--- src/rtl/move_ctrl_pkg.sv ---
// Shared types and constants for the interact-path move controller.
// Map geometry, FSM encoding and the direction-to-target helper live here.
package move_ctrl_pkg;

  localparam int unsigned MAP_DIM = 16;
  localparam int unsigned COORD_W = 4;
  localparam int unsigned TILE_W  = 16;
  localparam int unsigned KEY_W   = 4;
  localparam int unsigned ADDR_W  = 2 * COORD_W;

  typedef logic [COORD_W-1:0] coord_t;
  typedef logic [TILE_W-1:0]  tile_t;
  typedef logic [KEY_W-1:0]   key_t;
  typedef logic [ADDR_W-1:0]  addr_t;

  localparam coord_t COORD_MIN = coord_t'(0);
  localparam coord_t COORD_MAX = coord_t'(MAP_DIM - 1);
  localparam coord_t COORD_ONE = coord_t'(1);

  typedef enum logic [1:0] {
    StIdle,
    StRead,
    StWait,
    StCommit
  } state_e;

  typedef struct packed {
    logic   valid;
    coord_t x;
    coord_t y;
  } target_t;

  // Map RAM is row-major: high nibble is y, low nibble is x.
  function automatic addr_t tile_addr(coord_t x, coord_t y);
    return {y, x};
  endfunction

  // Priority up > down > left > right; a step off the map edge is not valid.
  function automatic target_t step_target(logic up, logic down, logic left, logic right,
                                          coord_t x, coord_t y);
    target_t t;
    t.valid = 1'b0;
    t.x     = x;
    t.y     = y;
    if (up) begin
      t.valid = (y != COORD_MIN);
      t.y     = y - COORD_ONE;
    end else if (down) begin
      t.valid = (y != COORD_MAX);
      t.y     = y + COORD_ONE;
    end else if (left) begin
      t.valid = (x != COORD_MIN);
      t.x     = x - COORD_ONE;
    end else if (right) begin
      t.valid = (x != COORD_MAX);
      t.x     = x + COORD_ONE;
    end
    return t;
  endfunction

endpackage

--- src/rtl/move_ctrl_if.sv ---
// Map RAM port plus the operand/result bundle exchanged with mux_tiles.
// master = move_ctrl side, slave = RAM / mux_tiles side.
interface move_ctrl_if;
  import move_ctrl_pkg::*;

  addr_t  map_addr;
  logic   map_re;
  tile_t  map_rdata;
  logic   map_we;
  tile_t  map_wdata;

  tile_t  mt_tile_id;
  coord_t mt_pos_x;
  coord_t mt_pos_y;
  coord_t mt_player_x;
  coord_t mt_player_y;
  key_t   mt_key_num;

  coord_t mt_goto_x;
  coord_t mt_goto_y;
  key_t   mt_key_num_out;
  tile_t  mt_new_tile_id;

  modport master (
    output map_addr, map_re, map_we, map_wdata,
    output mt_tile_id, mt_pos_x, mt_pos_y, mt_player_x, mt_player_y, mt_key_num,
    input  map_rdata,
    input  mt_goto_x, mt_goto_y, mt_key_num_out, mt_new_tile_id
  );

  modport slave (
    input  map_addr, map_re, map_we, map_wdata,
    input  mt_tile_id, mt_pos_x, mt_pos_y, mt_player_x, mt_player_y, mt_key_num,
    output map_rdata,
    output mt_goto_x, mt_goto_y, mt_key_num_out, mt_new_tile_id
  );

endinterface

--- src/rtl/move_ctrl.sv ---
// Turns a one-cycle direction pulse into a map read, hands the tile to mux_tiles
// and commits the resolved player position, key count and tile write-back.
module move_ctrl
  import move_ctrl_pkg::*;
#(
  parameter coord_t      START_X    = 4'd1,
  parameter coord_t      START_Y    = 4'd1,
  parameter int unsigned RD_LATENCY = 1,
  parameter key_t        KEY_MAX    = 4'd15
) (
  input  logic   clk,
  input  logic   rst_n,
  input  logic   req_up,
  input  logic   req_down,
  input  logic   req_left,
  input  logic   req_right,
  output logic   busy,
  output logic   move_done,
  move_ctrl_if.master bus,
  output coord_t player_x,
  output coord_t player_y,
  output key_t   key_num
);

  state_e     state_q, state_d;
  coord_t     tgt_x_q, tgt_x_d;
  coord_t     tgt_y_q, tgt_y_d;
  tile_t      tile_q, tile_d;
  logic [1:0] wait_q, wait_d;
  coord_t     player_x_q, player_x_d;
  coord_t     player_y_q, player_y_d;
  key_t       key_q, key_d;

  target_t    tgt;

  assign tgt = step_target(req_up, req_down, req_left, req_right, player_x_q, player_y_q);

  always_ff @(posedge clk or negedge rst_n) begin
    if (!rst_n) begin
      state_q    <= StIdle;
      tgt_x_q    <= '0;
      tgt_y_q    <= '0;
      tile_q     <= '0;
      wait_q     <= '0;
      player_x_q <= START_X;
      player_y_q <= START_Y;
      key_q      <= '0;
    end else begin
      state_q    <= state_d;
      tgt_x_q    <= tgt_x_d;
      tgt_y_q    <= tgt_y_d;
      tile_q     <= tile_d;
      wait_q     <= wait_d;
      player_x_q <= player_x_d;
      player_y_q <= player_y_d;
      key_q      <= key_d;
    end
  end

  always_comb begin
    state_d       = state_q;
    tgt_x_d       = tgt_x_q;
    tgt_y_d       = tgt_y_q;
    tile_d        = tile_q;
    wait_d        = wait_q;
    player_x_d    = player_x_q;
    player_y_d    = player_y_q;
    key_d         = key_q;
    busy          = 1'b1;
    move_done     = 1'b0;
    bus.map_re    = 1'b0;
    bus.map_we    = 1'b0;
    bus.map_addr  = '0;
    bus.map_wdata = '0;

    unique case (state_q)
      StIdle: begin
        busy = 1'b0;
        // Requests are only sampled here, so pulses during a move are dropped.
        if (tgt.valid) begin
          tgt_x_d = tgt.x;
          tgt_y_d = tgt.y;
          state_d = StRead;
        end
      end

      StRead: begin
        bus.map_re   = 1'b1;
        bus.map_addr = tile_addr(tgt_x_q, tgt_y_q);
        wait_d       = 2'(RD_LATENCY - 1);
        state_d      = StWait;
      end

      StWait: begin
        if (wait_q == 2'd0) begin
          tile_d  = bus.map_rdata;
          state_d = StCommit;
        end else begin
          wait_d = wait_q - 2'd1;
        end
      end

      StCommit: begin
        player_x_d = bus.mt_goto_x;
        player_y_d = bus.mt_goto_y;
        // Saturate instead of letting the 4-bit count wrap past KEY_MAX.
        if ((key_q == KEY_MAX) && (bus.mt_key_num_out != key_q)) begin
          key_d = KEY_MAX;
        end else begin
          key_d = bus.mt_key_num_out;
        end
        if (bus.mt_new_tile_id != tile_q) begin
          bus.map_we    = 1'b1;
          bus.map_addr  = tile_addr(tgt_x_q, tgt_y_q);
          bus.map_wdata = bus.mt_new_tile_id;
        end
        move_done = 1'b1;
        state_d   = StIdle;
      end

      default: begin
        state_d = StIdle;
      end
    endcase
  end

  // mux_tiles sees only registered values, never the raw RAM output.
  assign bus.mt_tile_id  = tile_q;
  assign bus.mt_pos_x    = tgt_x_q;
  assign bus.mt_pos_y    = tgt_y_q;
  assign bus.mt_player_x = player_x_q;
  assign bus.mt_player_y = player_y_q;
  assign bus.mt_key_num  = key_q;

  assign player_x = player_x_q;
  assign player_y = player_y_q;
  assign key_num  = key_q;

  a_re_we_excl: assert property (@(posedge clk) disable iff (!rst_n)
    !(bus.map_re && bus.map_we));

  a_done_not_busy_next: assert property (@(posedge clk) disable iff (!rst_n)
    move_done |=> !busy);

endmodule

--- src/flat_wrapper.sv ---
// flat-port wrapper written by rule: the top's interface ports become plain ports
module move_ctrl_flat import move_ctrl_pkg::*;
#(
  parameter coord_t      START_X    = 4'd1,
  parameter coord_t      START_Y    = 4'd1,
  parameter int unsigned RD_LATENCY = 1,
  parameter key_t        KEY_MAX    = 4'd15
)
  (clk, rst_n, req_up, req_down, req_left, req_right, busy, move_done, player_x, player_y, key_num, bus_map_addr, bus_map_re, bus_map_we, bus_map_wdata, bus_mt_tile_id, bus_mt_pos_x, bus_mt_pos_y, bus_mt_player_x, bus_mt_player_y, bus_mt_key_num, bus_map_rdata, bus_mt_goto_x, bus_mt_goto_y, bus_mt_key_num_out, bus_mt_new_tile_id);
  move_ctrl_if bus_i ();
  input  logic clk;
  input  logic rst_n;
  input  logic req_up;
  input  logic req_down;
  input  logic req_left;
  input  logic req_right;
  output logic busy;
  output logic move_done;
  output coord_t player_x;
  output coord_t player_y;
  output key_t key_num;
  output wire logic [$bits(bus_i.map_addr)-1:0] bus_map_addr;
  output wire logic [$bits(bus_i.map_re)-1:0] bus_map_re;
  output wire logic [$bits(bus_i.map_we)-1:0] bus_map_we;
  output wire logic [$bits(bus_i.map_wdata)-1:0] bus_map_wdata;
  output wire logic [$bits(bus_i.mt_tile_id)-1:0] bus_mt_tile_id;
  output wire logic [$bits(bus_i.mt_pos_x)-1:0] bus_mt_pos_x;
  output wire logic [$bits(bus_i.mt_pos_y)-1:0] bus_mt_pos_y;
  output wire logic [$bits(bus_i.mt_player_x)-1:0] bus_mt_player_x;
  output wire logic [$bits(bus_i.mt_player_y)-1:0] bus_mt_player_y;
  output wire logic [$bits(bus_i.mt_key_num)-1:0] bus_mt_key_num;
  input wire logic [$bits(bus_i.map_rdata)-1:0] bus_map_rdata;
  input wire logic [$bits(bus_i.mt_goto_x)-1:0] bus_mt_goto_x;
  input wire logic [$bits(bus_i.mt_goto_y)-1:0] bus_mt_goto_y;
  input wire logic [$bits(bus_i.mt_key_num_out)-1:0] bus_mt_key_num_out;
  input wire logic [$bits(bus_i.mt_new_tile_id)-1:0] bus_mt_new_tile_id;
  assign bus_map_addr = bus_i.map_addr;
  assign bus_map_re = bus_i.map_re;
  assign bus_map_we = bus_i.map_we;
  assign bus_map_wdata = bus_i.map_wdata;
  assign bus_mt_tile_id = bus_i.mt_tile_id;
  assign bus_mt_pos_x = bus_i.mt_pos_x;
  assign bus_mt_pos_y = bus_i.mt_pos_y;
  assign bus_mt_player_x = bus_i.mt_player_x;
  assign bus_mt_player_y = bus_i.mt_player_y;
  assign bus_mt_key_num = bus_i.mt_key_num;
  assign bus_i.map_rdata = bus_map_rdata;
  assign bus_i.mt_goto_x = bus_mt_goto_x;
  assign bus_i.mt_goto_y = bus_mt_goto_y;
  assign bus_i.mt_key_num_out = bus_mt_key_num_out;
  assign bus_i.mt_new_tile_id = bus_mt_new_tile_id;
  move_ctrl #(.START_X(START_X), .START_Y(START_Y), .RD_LATENCY(RD_LATENCY), .KEY_MAX(KEY_MAX)) u_core (.clk(clk), .rst_n(rst_n), .req_up(req_up), .req_down(req_down), .req_left(req_left), .req_right(req_right), .busy(busy), .move_done(move_done), .bus(bus_i), .player_x(player_x), .player_y(player_y), .key_num(key_num));
endmodule
--- config.mk ---
export PLATFORM = ihp-sg13g2
export DESIGN_NAME = move_ctrl_flat
export DESIGN_NICKNAME = d
export VERILOG_FILES = /design/src/rtl/move_ctrl_pkg.sv /design/src/rtl/move_ctrl_if.sv /design/src/rtl/move_ctrl.sv /design/src/flat_wrapper.sv
export SDC_FILE = /design/constraint.sdc
export NUM_CORES = 1
export LEC_CHECK = 0
export BUFFER_PORTS_ARGS = -buffer_cell sg13g2_buf_2
export CORE_MARGIN = 22
export CORE_UTILIZATION = 45
export DETAILED_ROUTE_END_ITERATION = 12
export MAX_ROUTING_LAYER = Metal4
export PLACE_DENSITY = 0.77
export SETUP_SLACK_MARGIN = 0.02
export SLEW_MARGIN = 20
export SYNTH_ARGS = -nofsm -noshare
export SYNTH_HDL_FRONTEND = slang
export SYNTH_SLANG_ARGS = --single-unit
--- constraint.sdc ---
create_clock -name clk -period 1.58 [get_ports clk]
set_input_delay 0.237 -clock clk [delete_from_list [all_inputs] [get_ports clk]]
set_output_delay 0.237 -clock clk [all_outputs]
set_load 0.01 [all_outputs]
# Word-level counts from Yosys, hierarchy flattened

Cells that the tools add are included.

Add/subtract/negate cells: 5
Eq/ne operators: 11
Multiplexer cells: 23
Reduce and logical (&&, ||, !) cells: 10

Operators by type and width:

| operator              | number |
|---|---|
| $mux W16              | 2 |
| $mux W4               | 5 |
| $ne A16 B16 Y1        | 1 |
| $pmux W8 S2           | 1 |
| $mux W5               | 2 |
| $add A4 B1 Y4 const B | 2 |
| $mux W8               | 1 |
| $ne A4 B4 Y1 const B  | 2 |
| $pmux W2 S4           | 1 |
| $reduce_and A2 Y1     | 4 |
| $reduce_bool A4 Y1    | 2 |
| $sub A4 B1 Y4 const B | 2 |
| $mux W1               | 7 |
| $mux W2               | 3 |
| $eq A2 B2 Y1 const B  | 2 |
| $eq A4 B4 Y1 const B  | 1 |
| $logic_not A2 Y1      | 2 |
| $ne A2 B1 Y1 const B  | 2 |
| $ne A4 B4 Y1          | 1 |
| $pmux W2 S2           | 1 |
| $eq A2 B1 Y1 const B  | 1 |
| $ne A2 B2 Y1 const B  | 1 |
| $reduce_bool A2 Y1    | 1 |
| $sub A2 B1 Y2 const B | 1 |
| $logic_and A1 B1 Y1   | 1 |

Register bits: 40

# Logic depth before layout (Yosys ltp)

Gate-level depths: netlist (run 1).

Depth after elaboration: 7
Depth in mapped cells: 7
Gate-level depth less buffers: 5

# Worst setup path after synthesis (run 1)

Ideal clock, no wire load.

Kind: input to output
Start: input bus_mt_new_tile_id[7]
End: output bus_map_wdata[10]
Data arrival time: 0.958 ns
Slack: 0.385 ns
Stages on the path: 6
Buffers on the path: 1
Cell sequence: xnor2_1 nand4_1 nor4_2 nor2_2 buf_8 and2_1

Cells in the longest elaborated chain, start to end: 3

Ends and longest elaborated chain:

| element            | RTL line           | text |
|---|---|---|
| start: declaration | flat_wrapper.sv:36 | `input wire logic [$bits(bus_i.mt_new_tile_id)-1:0] bus_mt_new_tile_id;` |
| $ne A16 B16 Y1     | move_ctrl.sv:112   | `if (bus.mt_new_tile_id != tile_q) begin` |
| $mux W16           | move_ctrl.sv:112   |  |
| $mux W16           | move_ctrl.sv:76    | `unique case (state_q)` |
| end: declaration   | flat_wrapper.sv:25 | `output wire logic [$bits(bus_i.map_wdata)-1:0] bus_map_wdata;` |

Every way passes these cells.

# Final worst setup path (run 1)

Start: register u_core.tile_q[7] (netlist: u_core.bus.mt_tile_id[7])
End: output bus_map_addr[2]

Cells in the longest elaborated chain, start to end: 3

Ends and longest elaborated chain:

| element                  | RTL line           | text |
|---|---|---|
| start: declaration       | move_ctrl.sv:28    | `tile_t tile_q, tile_d;` |
| start signal: assignment | move_ctrl.sv:52    | `tile_q <= tile_d;` |
| $ne A16 B16 Y1           | move_ctrl.sv:112   |  |
| $mux W8                  | move_ctrl.sv:112   |  |
| $pmux W8 S2              | move_ctrl.sv:76    |  |
| end: declaration         | flat_wrapper.sv:22 | `output wire logic [$bits(bus_i.map_addr)-1:0] bus_map_addr;` |

Every way passes these cells.

==> results.json, run 1 <==
{
  "dr.pass1.iters": 4,
  "p_leak_nw": 235.5,
  "ctsLongestPathBuffers": 2,
  "die_x_um": 137.6,
  "coreArea_um2": 8448,
  "clock_sinks": 40,
  "multi_input_area_um2": 1711,
  "start_util_pct": 46.63,
  "placementRows": 24,
  "rsz0062_at_grt": "true",
  "syn-instance-count": 211,
  "synth-seq-cells": 40,
  "synth_cell_type_count": 25,
  "yosysWarnings": 1,
  "antenna_left": 0,
  "finalHoldViolCount": 0,
  "syn-cell-area_um2": 3939,
  "grt_pass1_vias": 1864,
  "fmax_mhz": 667.0,
  "vdd_drop_max_mv": 9.203,
  "area_growth_pct": 32.66,
  "worstMarginPinSlew_ns": 0.2167,
  "syn_area_per_cell_um2": 18.67,
  "hp-class": "in -> reg",
  "clk_latency_ns": 0.23,
  "dp_slack_ns": 0.1479,
  "cts_made_buffers": 9,
  "drv_fanout": 0,
  "r2r_start": "u_core.state_q[1]$_DFFE_PN0P_",
  "io_pins": 126,
  "cp.arrival_ns": 1.26,
  "period_share_pct": 94.89,
  "clock-root-buffer": "buf_4",
  "r2r_end": "u_core.bus.mt_tile_id[0]$_DFFE_PN0P_",
  "finalSetupViolCount": 0,
  "rrSetupSlack_ns": 0.34,
  "antenna_cells": 0,
  "place.gp.congestion": 0.7179,
  "htreeDepth": 3,
  "seq_area_um2": 1981,
  "drv_cap": 0,
  "dpl.cell_count": 334,
  "grt.overflow.total": 0,
  "drt-vias-per-instance": 5.150,
  "dieArea_um2": 18920,
  "drc": 0,
  "final_cell_mix": "128 x buf_2, 30 x mux2_1, 28 x dfrbpq_1, 26 x and2_1, 21 x xnor2_1",
  "period_minus_slack_ns": 1.499,
  "antenna_found_initial": 0,
  "cts.clk_slew.worst_paths_ns": 0.04,
  "path_class": "reg -> out",
  "drv_slew": 0,
  "wl_per_cell_um": 27.69,
  "routed_wl_um": 9582,
  "io_buffers": 125,
  "drt-initial-drc-count": 56,
  "worst-path-max-fanout": 8,
  "tap_cells": 0,
  "synth-main-ff-cell": "dfrbpq_1",
  "min_to": "u_core.bus.mt_player_y[0]$_DFFE_PN1P_",
  "worst_clock_skew_ns": 0.007126,
  "r2r_cells": 5,
  "hold_start": "bus_mt_goto_y[0]",
  "outcome": "finished, final reports clean",
  "dp.final_hpwl_um": 8223,
  "vias": 1782,
  "grt_max_degree": 9,
  "cp-end-kind": "primary output",
  "final_common_cell": "buf_2",
  "slew_headroom_pct": 91.36,
  "grt_util_all_layers_pct": 9.701,
  "fin_ws_ns": 0.08074,
  "n_fill_cell": 457,
  "syn-num-nets": 261,
  "worstHoldPathCells": 2,
  "instances_no_fill": 346,
  "ys_seq_area_share_pct": 49.75,
  "grt_pass1_wl_um": 14150,
  "cts_tree": "built",
  "nNetsFinal": 398,
  "critPathLaunchType": "flip-flop",
  "dieHeight_um": 137.6,
  "power_density_nw_per_um2": 944.8,
  "drive_above_1_share_pct": 45.95,
  "critPathRequiredTime_ns": 1.34
}
[synth_stat cells (all sizes together), types with 2 or more instances]
| cell type | count | area (um2) |
|---|---|---|
| xor2 | 5 | 72.58 |
| a22oi | 4 | 43.39 |
| inv | 12 | 68.95 |
| xnor2 | 21 | 304.8 |
| dfrbpq | 40 | 1960 |
| buf | 18 | 199.6 |
| nand2 | 14 | 101.6 |
| or3 | 2 | 25.40 |
| nor2 | 6 | 50.80 |
| o21ai | 10 | 90.72 |
| and2 | 26 | 235.9 |
| mux2 | 30 | 544.3 |
| nand3 | 7 | 63.50 |
| a21oi | 3 | 32.66 |
| nand4 | 5 | 54.43 |
| nor2b | 4 | 36.29 |
[flip-flops by register name, indices dropped and copies added, names as in the netlist]
name                    cells
u_core.wait_q               2
u_core.bus.mt_player_y      4
u_core.state_q              2
u_core.bus.mt_key_num       4
u_core.bus.mt_player_x      4
u_core.bus.mt_pos_y         4
u_core.bus.mt_pos_x         4
u_core.bus.mt_tile_id      16
[layer usage]
metal	vias to the layer above	GRT usage, %	share of wire (%)	wire, um
Metal5	-	-	0	0
Metal4	0	0	0.70	67
Metal3	18	8.999	37	3537
Metal2	767	20.34	62	5977
Metal1	997	-	-	-
[report_power, final]
part           internal, mW  switching, mW  total [mW]
sequential             2.08          0.330        2.41
clock                 0.208          0.213       0.422
combinational          1.18          0.920        2.10
[worst max path at each step]
stage | start | end | slack, ns
4_1_cts | u_core.bus.mt_tile_id[0]$_DFFE_PN0P_ | bus_map_addr[2] | 0.02
6_report | u_core.bus.mt_tile_id[7]$_DFFE_PN0P_ | bus_map_addr[2] | 0.08
5_1_grt | u_core.bus.mt_tile_id[10]$_DFFE_PN0P_ | bus_map_addr[2] | -0.009
3_3_place_gp | bus_mt_new_tile_id[8] | bus_map_wdata[15] | 0.19
3_5_place_dp | bus_mt_new_tile_id[7] | bus_map_wdata[0] | 0.15
2_1_floorplan | bus_mt_new_tile_id[7] | bus_map_wdata[10] | 0.39
[kinds of logic (layout without fill, tap and decap cells)]
family	after synthesis	after routing	synth area share [%]
simple gates	67	67	15.43
compound gates	18	18	4.603
xor+xnor	26	26	9.581
mux	30	30	13.82
buf+inv	30	165	6.817
flops	40	40	49.75
[metrics by stage]
stage	util, %	power, mW	cell area (um2)	hold WS [ns]	setup TNS (ns)
after floorplan	-	3.633	3939	0.2660	0
after global placement	59.30	4.420	5010	0.2808	0
after detailed placement	59.30	4.480	5010	0.2851	0
after CTS	61.17	4.928	5167	0.1382	0
after global routing	61.86	5.244	5225	0.1386	-0.03372
final	61.86	4.937	5225	0.1478	0
[worst max-delay path, stage by stage, from the launching register on]
cell      delay [ns]
dfrbpq_2        0.20
xnor2_1         0.09
nand4_1         0.16
nor4_2          0.23
a21oi_2         0.11
buf_8           0.10
and2_1          0.08
buf_2           0.08
[layout make-up]
| cell class | instances | area share, % |
|---|---|---|
| timing repair buffer | 144 | 25.52 |
| clock buffer | 9 | 2.500 |
| multi-input combinational | 141 | 32.74 |
| sequential | 40 | 37.92 |
| inverter | 12 | 1.319 |
[what timing repair did]
action / CTS / global route
hold buffers: 0 / 0
endpoints found under the setup margin: 22 / 24
pin swaps: 3 / 14
setup buffers: 2 / 1
resized for setup: 3 / 15
(Power assumes the default switching activity.)
==> run 2, diff against run 1 <==
MAX_ROUTING_LAYER = unset   (was Metal4)
==> run 2 against run 1 <==
  * Non-clock buffer count is the same
  * Wire length grew 0.18%
  * Count of clock-buffer cells in the layout unchanged
  * Final cell count is the same
  * Global-route usage down 2.7 points
  * Via count rose by 0.11%
  * Combinational power hardly changed
==> results.json, run 2 (synthesis gave the netlist of run 1 again) <==
{
  "wl_per_cell_um": 27.74,
  "drv_slew": 0,
  "htreeDepth": 3,
  "worstMarginPinSlew_ns": 0.2217,
  "multi_input_area_um2": 1711,
  "area_growth_pct": 32.66,
  "dr.pass1.iters": 4,
  "drt-initial-drc-count": 56,
  "hp-class": "in -> reg",
  "vias": 1784,
  "fmax_mhz": 668.4,
  "routed_wl_um": 9599,
  "drt-vias-per-instance": 5.156,
  "largest_reg_flops": 16,
  "drv_fanout": 0,
  "seq_area_um2": 1981,
  "p_leak_nw": 235.5,
  "internal_power_mw": 3.473,
  "p_switching_mw": 1.461,
  "vdd_drop_max_mv": 9.207,
  "io_pins": 126,
  "antenna_left": 0,
  "period_share_pct": 94.69,
  "grt_pass1_vias": 1867,
  "path_class": "reg -> out",
  "clockPowerShare_pct": 8.5,
  "wl_metal2_um": 5993,
  "antenna_cells": 0,
  "finalHoldViolCount": 0,
  "cts_made_buffers": 9,
  "drc": 0,
  "p_comb_share_pct": 42.6,
  "final_common_cell": "buf_2",
  "start_util_pct": 46.63,
  "dr_wl_metal4_um": 69,
  "dp.final_hpwl_um": 8223,
  "outcome": "finished, final reports clean",
  "cts_tree": "built",
  "antenna_found_initial": 0,
  "io_buffers": 125,
  "post-route-util_pct": 61.86,
  "final_cell_mix": "128 x buf_2, 30 x mux2_1, 28 x dfrbpq_1, 26 x and2_1, 21 x xnor2_1",
  "grt_max_degree": 9,
  "tap_cells": 0,
  "grt.overflow.total": 0,
  "critPathRequiredTime_ns": 1.34,
  "hold-worst-slack_ns": 0.1500,
  "period_minus_slack_ns": 1.496,
  "slew_headroom_pct": 91.16,
  "die_x_um": 137.6,
  "clock_sinks": 40,
  "nNetsFinal": 398,
  "dieHeight_um": 137.6,
  "cp-end-kind": "primary output",
  "coreArea_um2": 8448,
  "power_density_nw_per_um2": 944.4,
  "clock-root-buffer": "buf_4",
  "dieArea_um2": 18920,
  "finalSetupViolCount": 0,
  "hold_buffers": 0,
  "seq_power_share_pct": 49.0,
  "drive_above_1_share_pct": 45.95,
  "worst_clock_skew_ns": 0.006351,
  "wl_metal3_um": 3537,
  "swShare_pct": 29.61,
  "place.gp.congestion": 0.5738,
  "finalSetupTns_ns": 0,
  "ctsLongestPathBuffers": 2,
  "cts.clk_slew.worst_paths_ns": 0.04,
  "grt_pass1_wl_um": 14080,
  "drv_cap": 0,
  "clk_latency_ns": 0.23,
  "fin_ws_ns": 0.08388,
  "cp.arrival_ns": 1.26,
  "grt_util_all_layers_pct": 6.952,
  "worst-path-max-fanout": 8,
  "rsz0062_at_grt": "true",
  "critPathLaunchType": "flip-flop",
  "n_fill_cell": 457,
  "dp_slack_ns": 0.1479,
  "placementRows": 24
}
-- run 2: power groups by stage --
stage               combinational [mW]  sequential [mW]  clock, mW
CTS                               2.10             2.40      0.431
global route                      2.30             2.48      0.465
floorplan                         1.23             2.40          0
detailed placement                2.07             2.41          0
finish                            2.10             2.42      0.418
global placement                  2.02             2.40          0
-- run 2: through the flow --
| step | instances | power, mW | cell area, um2 |
|---|---|---|---|
| after floorplan | 211 | 3.633 | 3939 |
| after global placement | 334 | 4.420 | 5010 |
| after detailed placement | 334 | 4.480 | 5010 |
| after CTS | 345 | 4.928 | 5167 |
| after global routing | 346 | 5.242 | 5225 |
| final | 346 | 4.935 | 5225 |
-- run 2: layout make-up --
type | instances | area share (%)
clock buffer | 9 | 2.500
inverter | 12 | 1.319
multi-input combinational | 141 | 32.74
sequential | 40 | 37.92
timing repair buffer | 144 | 25.52
-- run 2: routing by layer --
layer,GRT usage [%],share of wire (%),vias to the layer above
Metal5,0,0,-
Metal4,0,0.72,0
Metal3,9.036,37,21
Metal2,20.24,62,765
Metal1,-,-,998
-- run 2: path summary, 6_finish.rpt --
check,from,to,slack [ns],depth (start not counted)
worst min-delay path,bus_mt_goto_x[0],u_core.bus.mt_player_x[0]$_DFFE_PN1P_,0.15,2
worst max-delay path,u_core.bus.mt_tile_id[7]$_DFFE_PN0P_,bus_map_addr[2],0.08,7
min in group asynchronous,rst_n,u_core.bus.mt_player_x[2]$_DFFE_PN0P_,0.24,1
max in group asynchronous,rst_n,u_core.bus.mt_tile_id[13]$_DFFE_PN0P_,0.93,3
worst max register to register,u_core.state_q[1]$_DFFE_PN0P_,u_core.bus.mt_tile_id[0]$_DFFE_PN0P_,0.34,5
worst min register to register,u_core.wait_q[1]$_DFFE_PN0P_,u_core.wait_q[1]$_DFFE_PN0P_,0.29,2
-- run 2: repair_timing --
action / CTS / global route
setup buffers: 2 / 1
pin swaps: 3 / 14
resized for setup: 3 / 15
hold endpoints to repair: 0 / 0
endpoints found under the setup margin: 22 / 24
-- run 2: critical path, stage by stage, from the launching register on --
cell	delay (ns)
dfrbpq_2	0.20
xnor2_1	0.09
nand4_1	0.16
nor4_2	0.22
a21oi_2	0.11
buf_8	0.10
and2_1	0.08
buf_2	0.08
